<file path="src/rtl/multicycle_control.sv">
// multicycle_control: main FSM sequencing fetch/decode/execute/memory/writeback with memory timeout fault
module multicycle_control #(
  parameter int MEM_TIMEOUT = 16,
  parameter int CNT_W = 16
) (
  input  logic             clk,
  input  logic             rstn,
  input  logic             start,
  input  logic             halt,
  input  logic [31:0]      instr,
  input  logic             memReady,
  input  logic             updatePC,
  output logic             memReq,
  output logic             memWrite,
  output logic             memAddrSel,
  output logic             irWrite,
  output logic [2:0]       aluOpcode,
  output logic             aluSrcB,
  output logic             pcWrite,
  output logic             pcSrc,
  output logic             regWrite,
  output logic             wbSel,
  output logic             busy,
  output logic             fault,
  output logic [CNT_W-1:0] instrCount
);
  typedef enum logic [2:0] {IDLE, FETCH, DECODE, EXECUTE, MEMORY, WRITEBACK} state_t;
  localparam logic [2:0] OP_LOAD = 3'd0, OP_STORE = 3'd1, OP_ADD = 3'd4;
  localparam int TW = $clog2(MEM_TIMEOUT);
  state_t r_state, w_next;
  logic [2:0] r_op, r_alu_op;
  logic [TW-1:0] r_to;
  logic [CNT_W-1:0] r_cnt;
  logic r_fault, w_retire, w_timeout, w_enter, w_unused;
  assign w_unused = ^instr[28:0];
  assign busy = r_state != IDLE;
  assign fault = r_fault;
  assign instrCount = r_cnt;
  assign w_enter = (w_next == FETCH || w_next == MEMORY) && w_next != r_state;
  always_ff @(posedge clk or negedge rstn)
    if (!rstn) begin
      r_state  <= IDLE;
      r_op     <= '0;
      r_alu_op <= '0;
      r_to     <= '0;
      r_cnt    <= '0;
      r_fault  <= 1'b0;
    end else begin
      r_state <= w_next;
      if (r_state == DECODE) r_op <= instr[31:29];
      if (r_state == EXECUTE) r_alu_op <= aluOpcode;
      r_to <= w_enter ? '0 : (memReq && !memReady) ? r_to + 1'b1 : r_to;
      if (w_timeout) r_fault <= 1'b1;
      else if (r_state == IDLE && start) r_fault <= 1'b0;
      if (w_retire) r_cnt <= r_cnt + 1'b1;
    end
  always_comb begin
    w_next     = r_state;
    memReq     = 1'b0;
    memWrite   = 1'b0;
    memAddrSel = 1'b0;
    irWrite    = 1'b0;
    aluOpcode  = r_alu_op;
    aluSrcB    = 1'b0;
    pcWrite    = 1'b0;
    pcSrc      = 1'b0;
    regWrite   = 1'b0;
    wbSel      = 1'b0;
    w_retire   = 1'b0;
    w_timeout  = 1'b0;
    case (r_state)
      IDLE: w_next = (start && !halt) ? FETCH : IDLE;
      FETCH: begin
        memReq    = 1'b1;
        irWrite   = memReady;
        pcWrite   = memReady;
        w_timeout = !memReady && r_to == TW'(MEM_TIMEOUT - 1);
        w_next    = memReady ? DECODE : w_timeout ? IDLE : FETCH;
      end
      DECODE: w_next = EXECUTE;
      EXECUTE: begin
        aluOpcode = r_op[2:1] == 2'b00 ? OP_ADD : r_op;
        aluSrcB   = r_op[2:1] == 2'b00;
        if (r_op[2:1] == 2'b01) begin
          pcWrite  = updatePC;
          pcSrc    = 1'b1;
          w_retire = 1'b1;
          w_next   = halt ? IDLE : FETCH;
        end else
          w_next = r_op[2] ? WRITEBACK : MEMORY;
      end
      MEMORY: begin
        memReq     = 1'b1;
        memAddrSel = 1'b1;
        memWrite   = r_op == OP_STORE;
        w_timeout  = !memReady && r_to == TW'(MEM_TIMEOUT - 1);
        w_retire   = memReady && r_op == OP_STORE;
        w_next     = !memReady ? (w_timeout ? IDLE : MEMORY) :
                     r_op == OP_STORE ? (halt ? IDLE : FETCH) : WRITEBACK;
      end
      WRITEBACK: begin
        regWrite = 1'b1;
        wbSel    = r_op == OP_LOAD;
        w_retire = 1'b1;
        w_next   = halt ? IDLE : FETCH;
      end
      default: w_next = IDLE;
    endcase
  end
endmodule

</file>
<file path="config.mk">
export PLATFORM = ihp-sg13g2
export DESIGN_NAME = multicycle_control
export DESIGN_NICKNAME = d
export VERILOG_FILES = /design/src/rtl/multicycle_control.sv
export SDC_FILE = /design/constraint.sdc
export NUM_CORES = 1
export LEC_CHECK = 0
export ABC_CLOCK_PERIOD_IN_PS = 2000
export BUFFER_PORTS_ARGS = -buffer_cell sg13g2_buf_2
export CAP_MARGIN = 20
export CORE_UTILIZATION = 40
export DETAILED_ROUTE_END_ITERATION = 8
export MAX_ROUTING_LAYER = Metal4
export PLACE_DENSITY = 0.67
export SETUP_SLACK_MARGIN = 0.3
export SLEW_MARGIN = 15
export SYNTH_ARGS = -nofsm -noshare
export SYNTH_HDL_FRONTEND = slang
export SYNTH_SLANG_ARGS = --single-unit
</file>
<file path="constraint.sdc">
create_clock -name clk -period 2 [get_ports clk]
set_clock_uncertainty 0.05 [all_clocks]
set_input_delay 0.1 -clock clk [delete_from_list [all_inputs] [get_ports clk]]
set_output_delay 0.1 -clock clk [all_outputs]
set_load 0.05 [all_outputs]
</file>
# == Word-level counts from Yosys, hierarchy flattened ==
# Cells that the tools add are included.
# totals
inputBits,38
output_inout_bits,30
reg_bits,30
word_cells,64
# op_classes
mux,29
n_addsub,2
n_reduce_logical,16
eq_ne,11
# op_table
cell,count
$mux W3,6
$pmux W3 S6,1
$mux W1,17
$add A16 B1 Y16 const B,1
$eq A3 B1 Y1 const B,3
$eq A3 B3 Y1 const B,3
$mux W4,2
$eq A3 B2 Y1 const B,2
$logic_and A1 B1 Y1,6
$logic_not A3 Y1,2
$add A4 B1 Y4 const B,1
$eq A4 B4 Y1 const B,1
$reduce_bool A2 Y1,2
$ne A3 B3 Y1,1
$pmux W1 S3,1
$reduce_bool A3 Y1,1
$eq A2 B1 Y1 const B,1
$logic_not A1 Y1,2
$logic_not A2 Y1,1
$mux W2,1
$pmux W1 S2,1
$reduce_or A2 Y1,1
$logic_or A1 B1 Y1,1

# == Longest topological paths before layout ==
# Gate-level depths: netlist (run 1).
# logic_depth
ltp_word,9
ltp_mapped,7
depth_no_buf,6

# == Worst setup path before layout (run 1) ==
# Ideal clock, no wire load.
# synth_path
path_kind,reg2reg
start,reg r_state[2]
end,reg r_to[0]
arrival_time_ns,1.333
path_buffers,1
path_stages_with_launch,8
required_time_ns,1.822
slack_ns,0.489
setup_time_ns,0.128
synth_period_minus_slack_ns,1.511
path_cell_list,dfrbpq_1 > buf_8 > nand2b_2 > nor2_1 > a221oi_1 > a21o_1 > a221oi_1 > nor2_1
# synth_between
elab_chain_len,6
word_cells_on_any_way,17
classes_between,eq/ne: 8; mux: 3; reduce/logical: 6
# synth_lines
item,line_no,text
"start, declared",30,"state_t r_state, w_next;"
"start signal, assigned",49,r_state <= w_next;
$eq A3 B3 Y1 (tied with other cells),71,case (r_state)
$pmux W3 S6,71,
$eq A3 B1 Y1 or $eq A3 B3 Y1 (tied branches),39,assign w_enter = (w_next == FETCH || w_next == MEMORY) && w_next != r_state;
$logic_or A1 B1 Y1,39,
$logic_and A1 B1 Y1,39,
$mux W4 or $reduce_bool A2 Y1 (tied branches),n/a,
"end signal, assigned",52,r_to <= w_enter ? '0 : (memReq && !memReady) ? r_to + 1'b1 : r_to;
"end, declared",32,logic [TW-1:0] r_to;
# Parallel ways exist; a longest one is shown, timed or not.
# A chain may end at the register's enable or synchronous reset.

# == Worst setup path in the final report (run 1) ==
# layout_path
start,reg r_state[0]
end,reg r_to[0]
# Same word-level chain as after synthesis.

==> metrics.yaml, run 1 <==
outcome:
  status: "complete, no violations"
power_and_ir_drop:
  power_frac_comb_pct: 35.2
  p_leak_nw: 222
  finalPower_w: 0.00217
  p_int_w: 0.00145
  p_per_area_nw_per_um2: 654
  power_frac_seq_pct: 50.7
  vdd_drop_max_v: 0.00422
  clkPwrFrac_pct: 14.1
  netSwitchingFraction_pct: 32.9
  p_sw_w: 0.000713
worst_setup_path:
  path_buf_inv: 1
  critPathLaunchType: "flop"
  crit_start: "r_state[0]$_DFF_PN0_"
  worstPathArrival_ns: 1.49
  cp_top_family: "compound AO/OA/AOI/OAI gates"
  path_depth: 7
  worstRegToRegCells: 7
  critPathMaxStageDelay_ns: 0.27
  crit_required_ns: 2.04
  r2r-start: "r_state[0]$_DFF_PN0_"
  path_cells: "buf_1 -> nand3b_1 -> nor2_1 -> a221oi_1 -> a21o_1 -> a221oi_1 -> nor2_1"
  critPathCaptureType: "flop"
  critPathMaxFanout: 8
  path_class: "reg2reg"
  cp_slowest_cell: "a221oi_1"
grt:
  grt_pass1_vias: 1262
  gr-usage-all-layers_pct: 7.31
  grt_max_degree: 9
  grt_overflow: 0
  grt_use_metal3_pct: 7.83
  antenna_found_initial: 0
  use_metal2_pct: 13.9
  use_metal4_pct: 0
  grt_first_pass_wirelength_um: 7980
  grt-busiest-layer: "Metal2"
floorplanning:
  ios: 68
  coreArea_um2: 6590
  taps: 0
  die_y_um: 119
  die_x_um: 119
  die_area_um2: 14100
  start_util_pct: 42.4
  num_rows: 21
layout:
  nets: 247
  diodes: 0
  final-seq-area_um2: 1470
  layout-drive-gt1-share_pct: 24.9
  nFillCells: 378
  area_growth_pct: 18.4
  multi_input_comb_area_um2: 1230
routing:
  dr_wl_metal4_um: 56
  dr.first_iter.drc_count: 51
  wl_metal2_um: 2710
  vias: 1218
  detail-route-antenna-nets: 0
  wirelength_um: 4930
  viasPerCell: 5.83
  drc: 0
  wl_per_cell_um: 23.6
  wl_metal3_um: 2170
  dr.pass1.iters: 4
sta:
  max_freq_mhz: 690
  layout_setup_ws_ns: 0.551
  setup_viol: 0
  rsz0062_at_grt: "false"
  fin_crit_sh_pct: 72.5
  hold_violations: 0
  tns_ns: 0
  slew_viol_final: 0
  relSlewSlack_pct: 88.7
  period_needed_ns: 1.45
  tightest_slew_ns: 0.284
  drv_fanout: 0
logic_synthesis:
  ys_types: 29
  synth_top_area_share_pct: 52.6
  ys_warn_count: 1
  synth-seq-cells: 30
  yosys.area.top_type: "dfrbpq_1"
  synthTopCellsByArea: "dfrbpq_1 (53%), xnor2_1 (7.3%), nor2_1 (4.4%)"
  synth_nets: 193
  synth-seq-area-share_pct: 52.6
  synthCells: 155
  syn_area_per_cell_um2: 18.0
  syn_area_um2: 2790
clock_network:
  path_clk_slew_ns: 0.04
  clkSinkCount: 30
  cts_root_buf: "buf_4"
  cts_tree: "built"
  clk_latency_ns: 0.22
  clock_path_buffers: 2
  numCtsBuffers: 9
  htree_levels: 3
  postCtsSetupBuffers: 0
worst_hold_path:
  min_from: "instr[31]"
  min_path_type: "in2reg"
  hold_path_depth: 2
placed_design:
  place.gp.congestion: 0.653
  numPortBuffers: 38
  dp_hpwl_um: 3900
  dp_worst_setup_slack_ns: 0.549
flow_run:
  cap_violations: 0
cell usage after synthesis:
cell / count
nor4_1: 1
nor3_2: 1
nand2b_1: 6
a21o_1: 3
or2_2: 1
mux2_1: 6
xor2_1: 8
a21oi_1: 4
nor2_1: 17
nor2b_1: 1
a22oi_1: 2
xnor2_1: 14
inv_1: 9
nand2b_2: 2
buf_8: 1
nor3_1: 3
nand4_1: 5
a221oi_1: 2
nand3b_1: 2
nand2_1: 14
and4_1: 1
nor4_2: 1
o21ai_1: 7
buf_1: 3
dfrbpq_1: 30
and3_1: 2
or3_1: 2
and2_1: 2
nand3_1: 5
state kept, by name (all words and copies together) (netlist names):
signal and cells:
instrCount 16, r_to 4, r_alu_op 3, r_op 3, r_state 3, fault 1
timing repair:
| action | 4_1_cts | 5_1_grt |
|---|---|---|
| hold buffers | 1 | 0 |
| resized for setup | 0 | 0 |
| endpoints found under the hold margin | 1 | 0 |
area by class of cell:
| class | instances | area share (%) |
|---|---|---|
| Clock inverter | 2 | 0.329 |
| Multi-Input combinational cell | 112 | 37.2 |
| Clock buffer | 9 | 3.95 |
| Inverter | 9 | 1.48 |
| Timing Repair Buffer | 47 | 12.7 |
| Sequential cell | 30 | 44.4 |
power by group through the flow:
stage,Combinational [W],Clock (W),Sequential (W)
2_1_floorplan,0.000536,0,0.00114
3_3_place_gp,0.000752,0,0.00110
3_5_place_dp,0.000764,0,0.00111
4_1_cts,0.000767,0.000317,0.00110
5_1_grt,0.000827,0.000344,0.00111
6_report,0.000762,0.000306,0.00110
metal layers:
metal | share of wire, % | vias up
Metal5 | 0 | -
Metal4 | 1.1 | 0
Metal3 | 44 | 12
Metal2 | 55 | 549
Metal1 | - | 657
through the flow:
step	util (%)	hold WS [ns]	cell area [um^2]	std cells
2_1_floorplan	-	0.146	2790	155
3_3_place_gp	47.8	0.213	3150	197
3_5_place_dp	47.8	0.221	3150	197
4_1_cts	50.2	0.0116	3310	209
5_1_grt	50.2	0.00689	3310	209
6_report	50.2	0.0212	3310	209
logic make-up after synthesis:
| group | synth area share (%) |
|---|---|
| compound gates | 6.75 |
| buf+inv | 3.38 |
| mux | 3.90 |
| xor+xnor | 11.4 |
| simple gates | 21.9 |
| flops | 52.6 |
worst paths after layout:
path                                              endpoint  slack (ns)
worst min-delay path                   r_op[2]$_DFFE_PN0P_        0.02
worst max register to register         r_to[0]$_DFFE_PN0P_        0.55
worst min register to register  instrCount[15]$_DFFE_PN0P_        0.24
max in group asynchronous        instrCount[2]$_DFFE_PN0P_        1.60
worst max-delay path                   r_to[0]$_DFFE_PN0P_        0.55
min in group asynchronous              r_to[3]$_DFFE_PN0P_        0.24
cells in the final DEF (no fill, tap or decap), drive strengths merged:
cell type    synthesis  routed
a221oi               2       2
mux2                 6       6
or3                  2       2
o21ai                7       7
dlygate4sd3          0       1
xnor2               14      14
nand2b               8       8
and4                 1       1
a21o                 3       3
nor2b                1       1
nand2               14      14
nor2                17      17
a21oi                4       4
a22oi                2       2
nand3                5       5
inv                  9      11
nand4                5       5
dfrbpq              30      30
nor4                 2       2
nand3b               2       2
and2                 2       2
and3                 2       2
xor2                 8       8
nor3                 4       4
buf                  4      55
or2                  1       1
worst reg2reg max path, stage by stage, from the launching register on:
cell and delay, ns:
dfrbpq_1 0.19, buf_1 0.16, nand3b_1 0.15, nor2_1 0.20, a221oi_1 0.08, a21o_1 0.14, a221oi_1 0.27, nor2_1 0.09
(Power assumes the default switching activity.)
==> run 2: changes to the inputs <==
- ABC_CLOCK_PERIOD_IN_PS: 2000 -> 1500
- clock period: 2 -> 1.5 ns (I/O delays scaled with it)
==> metrics.yaml, run 2 (synthesis gave the netlist of run 1 again) <==
sta:
  hold_violations: 0  # unchanged
  layout_setup_ws_ns: 0.237  # was 0.551 ns
  max_freq_mhz: 792  # was 690 MHz
  slew_viol_final: 0  # unchanged
  fin_crit_sh_pct: 84.2  # was 72.5%
  tns_ns: 0  # unchanged
  drv_fanout: 0  # unchanged
  tightest_slew_ns: 0.241  # was 0.284 ns
  relSlewSlack_pct: 90.4  # was 88.7%
  period_needed_ns: 1.26  # was 1.45 ns
  setup_viol: 0  # unchanged
  rsz0062_at_grt: "true"  # was false
routing:
  wirelength_um: 5880  # was 4930 um
  vias: 1400  # was 1218
  dr_wl_metal4_um: 156  # was 56 um
  dr.pass1.iters: 4  # unchanged
  detail-route-antenna-nets: 0  # unchanged
  wl_per_cell_um: 23.7  # was 23.6 um
  wl_metal3_um: 2410  # was 2170 um
  wl_metal2_um: 3310  # was 2710 um
  drc: 0  # unchanged
  dr.first_iter.drc_count: 79  # was 51
  viasPerCell: 5.65  # was 5.83
grt:
  grt_first_pass_wirelength_um: 8810  # was 7980 um
  grt_use_metal3_pct: 8.19  # was 7.83%
  gr-usage-all-layers_pct: 8.08  # was 7.31%
  grt-busiest-layer: "Metal2"  # unchanged
  use_metal4_pct: 0  # unchanged
  grt_pass1_vias: 1344  # was 1262
  grt_overflow: 0  # unchanged
  use_metal2_pct: 16.0  # was 13.9%
  grt_max_degree: 9  # unchanged
  antenna_found_initial: 0  # unchanged
placed_design:
  place.gp.congestion: 0.643  # was 0.653
  dp_hpwl_um: 4000  # was 3900 um
  numPortBuffers: 38  # unchanged
  dp_worst_setup_slack_ns: 0.122  # was 0.549 ns
  placed_cell_area_um2: 3200  # was 3150 um^2
clock_network:
  clock_path_buffers: 2  # unchanged
  clk_latency_ns: 0.23  # was 0.22 ns
  clkSinkCount: 30  # unchanged
  numCtsBuffers: 9  # unchanged
  cts_root_buf: "buf_4"  # unchanged
  path_clk_slew_ns: 0.04  # about the same
  htree_levels: 3  # unchanged
  cts_tree: "built"  # unchanged
worst_setup_path:
  r2r_setup_slack_ns: 0.24  # was 0.55 ns
  critPathMaxFanout: 4  # was 8
  cp_slowest_cell: "dfrbpq_2"  # was a221oi_1
  cp_top_family: "buffers and inverters"  # was compound AO/OA/AOI/OAI gates
  crit_path_frequent_cell: "buf_2"
  crit_required_ns: 1.56  # was 2.04 ns
  critPathLaunchType: "flop"  # unchanged
  worstPathArrival_ns: 1.33  # was 1.49 ns
  path_class: "reg2reg"  # unchanged
  critPathCaptureType: "flop"  # unchanged
  critPathMaxStageDelay_ns: 0.20  # was 0.27 ns
  path_cells: "buf_1 -> nand2b_2 -> nor3_2 -> buf_2 -> nand2_2 -> a21o_1 -> a221oi_1 -> buf_2 -> nor2_2"  # was buf_1 -> nand3b_1 -> nor2_1 -> a221oi_1 -> a21o_1 -> a221oi_1 -> nor2_1
  path_buf_inv: 3  # was 1
worst_hold_path:
  min_path_type: "in2reg"  # unchanged
layout:
  layout_common_cells: "buf_2 (37), buf_1 (35), dfrbpq_1 (18)"  # was buf_2 (38), dfrbpq_1 (30), nor2_1 (17)
  nFillCells: 342  # was 378
  final_common_cell: "buf_2"  # unchanged
  layout-drive-gt1-share_pct: 36.7  # was 24.9%
  diodes: 0  # unchanged
  area_growth_pct: 37.5  # was 18.4%
  post-route-cell-area_um2: 3840  # was 3310 um^2
  largest_reg_flops: 16  # unchanged
  nets: 281  # was 247
floorplanning:
  coreArea_um2: 6590  # unchanged
  ios: 68  # unchanged
  start_util_pct: 42.4  # unchanged
  die_x_um: 119  # unchanged
  num_rows: 21  # unchanged
  taps: 0  # unchanged
  die_area_um2: 14100  # unchanged
  die_y_um: 119  # unchanged
power_and_ir_drop:
  vdd_drop_max_v: 0.00767  # was 0.00422 V
  p_per_area_nw_per_um2: 864  # was 654 nW/um^2
  p_leak_nw: 201  # was 222 nW
flow_run:
  cap_violations: 0  # unchanged
outcome:
  status: "complete, no violations"  # unchanged
## run 2: changes by cell type in the layout (fill, tap and decap cells not counted), sizes merged
cell and change:
buf +36, dlygate4sd3 +3
## run 2: per-stage QoR
step | utilization [%] | hold slack [ns] | instances | total power, W
2_1_floorplan | - | 0.121 | 155 | 0.00227
3_3_place_gp | 48.5 | 0.189 | 197 | 0.00249
3_5_place_dp | 48.5 | 0.192 | 197 | 0.00253
4_1_cts | 54.3 | 0.00459 | 231 | 0.00309
5_1_grt | 58.3 | 0.0265 | 248 | 0.00349
6_report | 58.3 | 0.0505 | 248 | 0.00332
## run 2: layout make-up
type | instances | area (um^2) | area share, %
sequential | 30 | 1490 | 38.8
timing repair buffer | 81 | 809 | 21.1
clock inverter | 2 | 10.9 | 0.283
clock buffer | 14 | 167 | 4.35
multi-input combinational | 112 | 1310 | 34.2
inverter | 9 | 49.0 | 1.28
## run 2: path summary, 6_finish.rpt
kind / from / to / depth (start not counted)
setup / recovery: r_state[2]$_DFF_PN0_ / r_to[3]$_DFFE_PN0P_ / 9
hold / removal: start / fault$_DFFE_PN0P_ / 4
setup reg to reg: r_state[2]$_DFF_PN0_ / r_to[3]$_DFFE_PN0P_ / 9
hold reg to reg: instrCount[15]$_DFFE_PN0P_ / instrCount[15]$_DFFE_PN0P_ / 1
max in group asynchronous: rstn / instrCount[6]$_DFFE_PN0P_ / 4
min in group asynchronous: rstn / r_alu_op[2]$_DFFE_PN0P_ / 2
## run 2: where the power goes
| part | internal (W) | total, W | switching, W |
|---|---|---|---|
| sequential | 0.00137 | 0.00149 | 0.000130 |
| clock | 0.000260 | 0.000480 | 0.000219 |
| combinational | 0.000581 | 0.00134 | 0.000761 |
| total | 0.00221 | 0.00332 | 0.00111 |
## run 2: routing by layer
layer	vias up	part of all wire (%)
Metal5	-	0
Metal4	0	2.7
Metal3	28	41
Metal2	644	56
Metal1	728	-
## run 2: worst reg2reg max path: cells and delay by family (launching register included)
kind,cells,stage delay [ns]
AND/OR/NAND/NOR,4,0.27
flip-flops,1,0.20
AO/OA/AOI/OAI,2,0.28
buffers and inverters,3,0.34
## run 2: timing repair
action | CTS | global route
hold buffers | 3 | 1
endpoints found under the hold margin | 3 | 3
resized for setup | 8 | 26
setup endpoints to repair | 21 | 24
pin swaps | 11 | 18
setup buffers | 15 | 16
==> run 3: changes to the inputs <==
- ABC_AREA: not set -> 1
- ABC_CLOCK_PERIOD_IN_PS: 1500 -> 1200
- clock period: 1.5 -> 1.2 ns (I/O delays scaled with it)
==> metrics.yaml, run 3 <==
outcome:
  status: "finished, violations left"  # was complete, no violations
  violations: "setup timing"
placed_design:
  dp_worst_setup_slack_ns: -0.0695  # was 0.122 ns
  dp_hpwl_um: 4150  # was 4000 um
  place.gp.congestion: 0.588  # was 0.643
  numPortBuffers: 38  # unchanged
sta:
  tightest_slew_ns: 0.237  # was 0.241 ns
  relSlewSlack_pct: 90.5  # was 90.4%
  rsz0062_at_grt: "true"  # unchanged
  drv_fanout: 0  # unchanged
  slew_viol_final: 0  # unchanged
  period_needed_ns: 1.32  # was 1.26 ns
  hold_violations: 0  # unchanged
  max_freq_mhz: 757  # was 792 MHz
  tns_ns: -1.28  # was 0 ns
  setup_viol: 20  # was 0
  fin_crit_sh_pct: 110  # was 84.2%
  layout_setup_ws_ns: -0.121  # was 0.237 ns
layout:
  layout_common_cells: "buf_1 (66), buf_2 (37), dfrbpq_1 (23)"  # was buf_2 (37), buf_1 (35), dfrbpq_1 (18)
  area_growth_pct: 66.5  # was 37.5%
  utilization_pct: 69.2  # was 58.3%
  layout-drive-gt1-share_pct: 40.8  # was 36.7%
  final_common_cell: "buf_1"  # was buf_2
  nFillCells: 296  # was 342
  nets: 342  # was 281
  diodes: 0  # unchanged
  largest_reg_flops: 16  # unchanged
logic_synthesis:
  synth-seq-area-share_pct: 54.6  # was 52.6%
  syn_area_per_cell_um2: 16.3  # was 18.0 um^2
  synth_top_area_share_pct: 54.6  # was 52.6%
  synth_top_cells_by_count: "dfrbpq_1 (30), nand2_1 (25), inv_1 (23)"  # was dfrbpq_1 (30), nor2_1 (17), nand2_1 (14), xnor2_1 (14), inv_1 (9)
  yosys.area.top_type: "dfrbpq_1"  # unchanged
  ys_types: 24  # was 29
  syn_area_um2: 2690  # was 2790 um^2
  synth-seq-cells: 30  # unchanged
  synthTopCellsByArea: "dfrbpq_1 (55%), nand2_1 (6.7%), xnor2_1 (5.9%)"  # was dfrbpq_1 (53%), xnor2_1 (7.3%), nor2_1 (4.4%)
  ys_warn_count: 1  # unchanged
  synth-main-ff-cell: "dfrbpq_1"  # unchanged
  synthCells: 165  # was 155
  synth_nets: 203  # was 193
  post-synth-top-count-cell: "dfrbpq_1"  # unchanged
worst_hold_path:
  min_path_type: "in2reg"  # unchanged
  min_from: "instr[31]"  # was start
worst_setup_path:
  critPathCaptureType: "flop"  # unchanged
  r2r-start: "r_state[1]$_DFF_PN0_"  # was r_state[2]$_DFF_PN0_
  critPathLaunchType: "flop"  # unchanged
  path_class: "reg2reg"  # unchanged
  crit_start: "r_state[1]$_DFF_PN0_"  # was r_state[2]$_DFF_PN0_
  worstPathArrival_ns: 1.37  # was 1.33 ns
  crit_required_ns: 1.25  # was 1.56 ns
  critPathMaxFanout: 4  # unchanged
routing:
  dr.first_iter.drc_count: 88  # was 79
  dr.pass1.iters: 4  # unchanged
  viasPerCell: 5.04  # was 5.65
  highest_layer: "Metal4"  # unchanged
  vias: 1557  # was 1400
  wl_per_cell_um: 21.0  # was 23.7 um
  dr_wl_metal4_um: 262  # was 156 um
  wirelength_um: 6500  # was 5880 um
  drc: 0  # unchanged
  detail-route-antenna-nets: 0  # unchanged
  wl_metal3_um: 2380  # was 2410 um
  wl_metal2_um: 3850  # was 3310 um
clock_network:
  cts_root_buf: "buf_4"  # unchanged
  cts_tree: "built"  # unchanged
  clock_path_buffers: 2  # unchanged
  htree_levels: 3  # unchanged
  clk_latency_ns: 0.22  # was 0.23 ns
  numCtsBuffers: 9  # unchanged
  path_clk_slew_ns: 0.04  # about the same
  clkSinkCount: 30  # unchanged
floorplanning:
  ios: 68  # unchanged
  die_x_um: 117  # was 119 um
  taps: 0  # unchanged
  die_y_um: 117  # was 119 um
  num_rows: 21  # unchanged
  die_area_um2: 13700  # was 14100 um^2
  coreArea_um2: 6480  # was 6590 um^2
  start_util_pct: 41.6  # was 42.4%
grt:
  grt_max_degree: 9  # unchanged
  antenna_found_initial: 0  # unchanged
  grt_pass1_vias: 1568  # was 1344
  grt_overflow: 0  # unchanged
  grt_first_pass_wirelength_um: 9740  # was 8810 um
  gr-usage-all-layers_pct: 8.98  # was 8.08%
power_and_ir_drop:
  vdd_drop_max_v: 0.0161  # was 0.00767 V
  finalPower_w: 0.00479  # was 0.00332 W
  p_leak_nw: 169  # was 201 nW
  p_per_area_nw_per_um2: 1070  # was 864 nW/um^2
flow_run:
  cap_violations: 0  # unchanged
-- run 3: cell count changes after synthesis, moves of 4 or more --
cell,change
o21ai_1,+5
mux2_1,-4
nand3_1,+6
inv_1,+14
nand4_1,-4
nand2b_1,-5
nor2b_1,+4
nand2_1,+11
nor2_1,-5
-- run 3: final timing paths --
check / slack, ns / end / cells past startpoint
setup / recovery: -0.12 / r_to[2]$_DFFE_PN0P_ / 10
hold / removal: 0.007 / r_op[2]$_DFFE_PN0P_ / 2
setup reg to reg: -0.12 / r_to[2]$_DFFE_PN0P_ / 10
hold reg to reg: 0.24 / fault$_DFFE_PN0P_ / 2
max in group asynchronous: 0.43 / r_op[1]$_DFFE_PN0P_ / 3
min in group asynchronous: 0.36 / instrCount[10]$_DFFE_PN0P_ / 2
-- run 3: logic make-up (layout without fill, tap and decap cells) --
kind of cell,count (synthesis),after routing,synth area share (%)
simple gates,70,70,22.2
flops,30,30,54.6
buf+inv,25,169,5.32
compound gates,22,22,7.88
xor+xnor,16,16,8.63
mux,2,2,1.35
-- run 3: cell type report --
| cell class | instances | area, um^2 | share of cell area (%) |
|---|---|---|---|
| sequential | 30 | 1480 | 33.1 |
| timing repair buffer | 128 | 1450 | 32.3 |
| multi-input combinational | 110 | 1200 | 26.8 |
| inverter | 25 | 174 | 3.89 |
| clock buffer | 14 | 167 | 3.72 |
| clock inverter | 2 | 10.9 | 0.243 |
-- run 3: worst max-delay path, stage by stage, from the launching register on --
cell	delay [ns]
dfrbpq_2	0.21
inv_4	0.03
buf_1	0.08
buf_2	0.09
nand3_1	0.05
buf_4	0.11
nor2_2	0.04
a221oi_1	0.17
o21ai_1	0.11
a21o_2	0.20
a21oi_2	0.07
-- run 3: through the flow --
step                hold WS, ns  instances  cell area, um^2
finish                  0.00685        309             4480
global route         -0.0000550        309             4480
CTS                     0.00798        288             4040
detailed placement        0.200        248             3410
global placement          0.205        248             3410
floorplan                 0.107        165             2730
-- run 3: power by group --
group | switching, W | internal (W)
sequential | 0.000118 | 0.00175
clock | 0.000258 | 0.000326
combinational | 0.00125 | 0.00109
total | 0.00162 | 0.00316
-- run 3: layer usage --
metal | up-vias | GRT usage [%]
Metal5 | - | -
Metal4 | 0 | 0.243
Metal3 | 42 | 9.09
Metal2 | 680 | 17.6
Metal1 | 835 | -
-- run 3: timing repair --
item / in CTS / in global routing
hold buffers: 4 / 0
setup endpoints to repair: 39 / 43
setup buffers: 20 / 21
endpoints found under the hold margin: 5 / 0
gates resized for setup: 51 / 46
pin swaps: 15 / 15
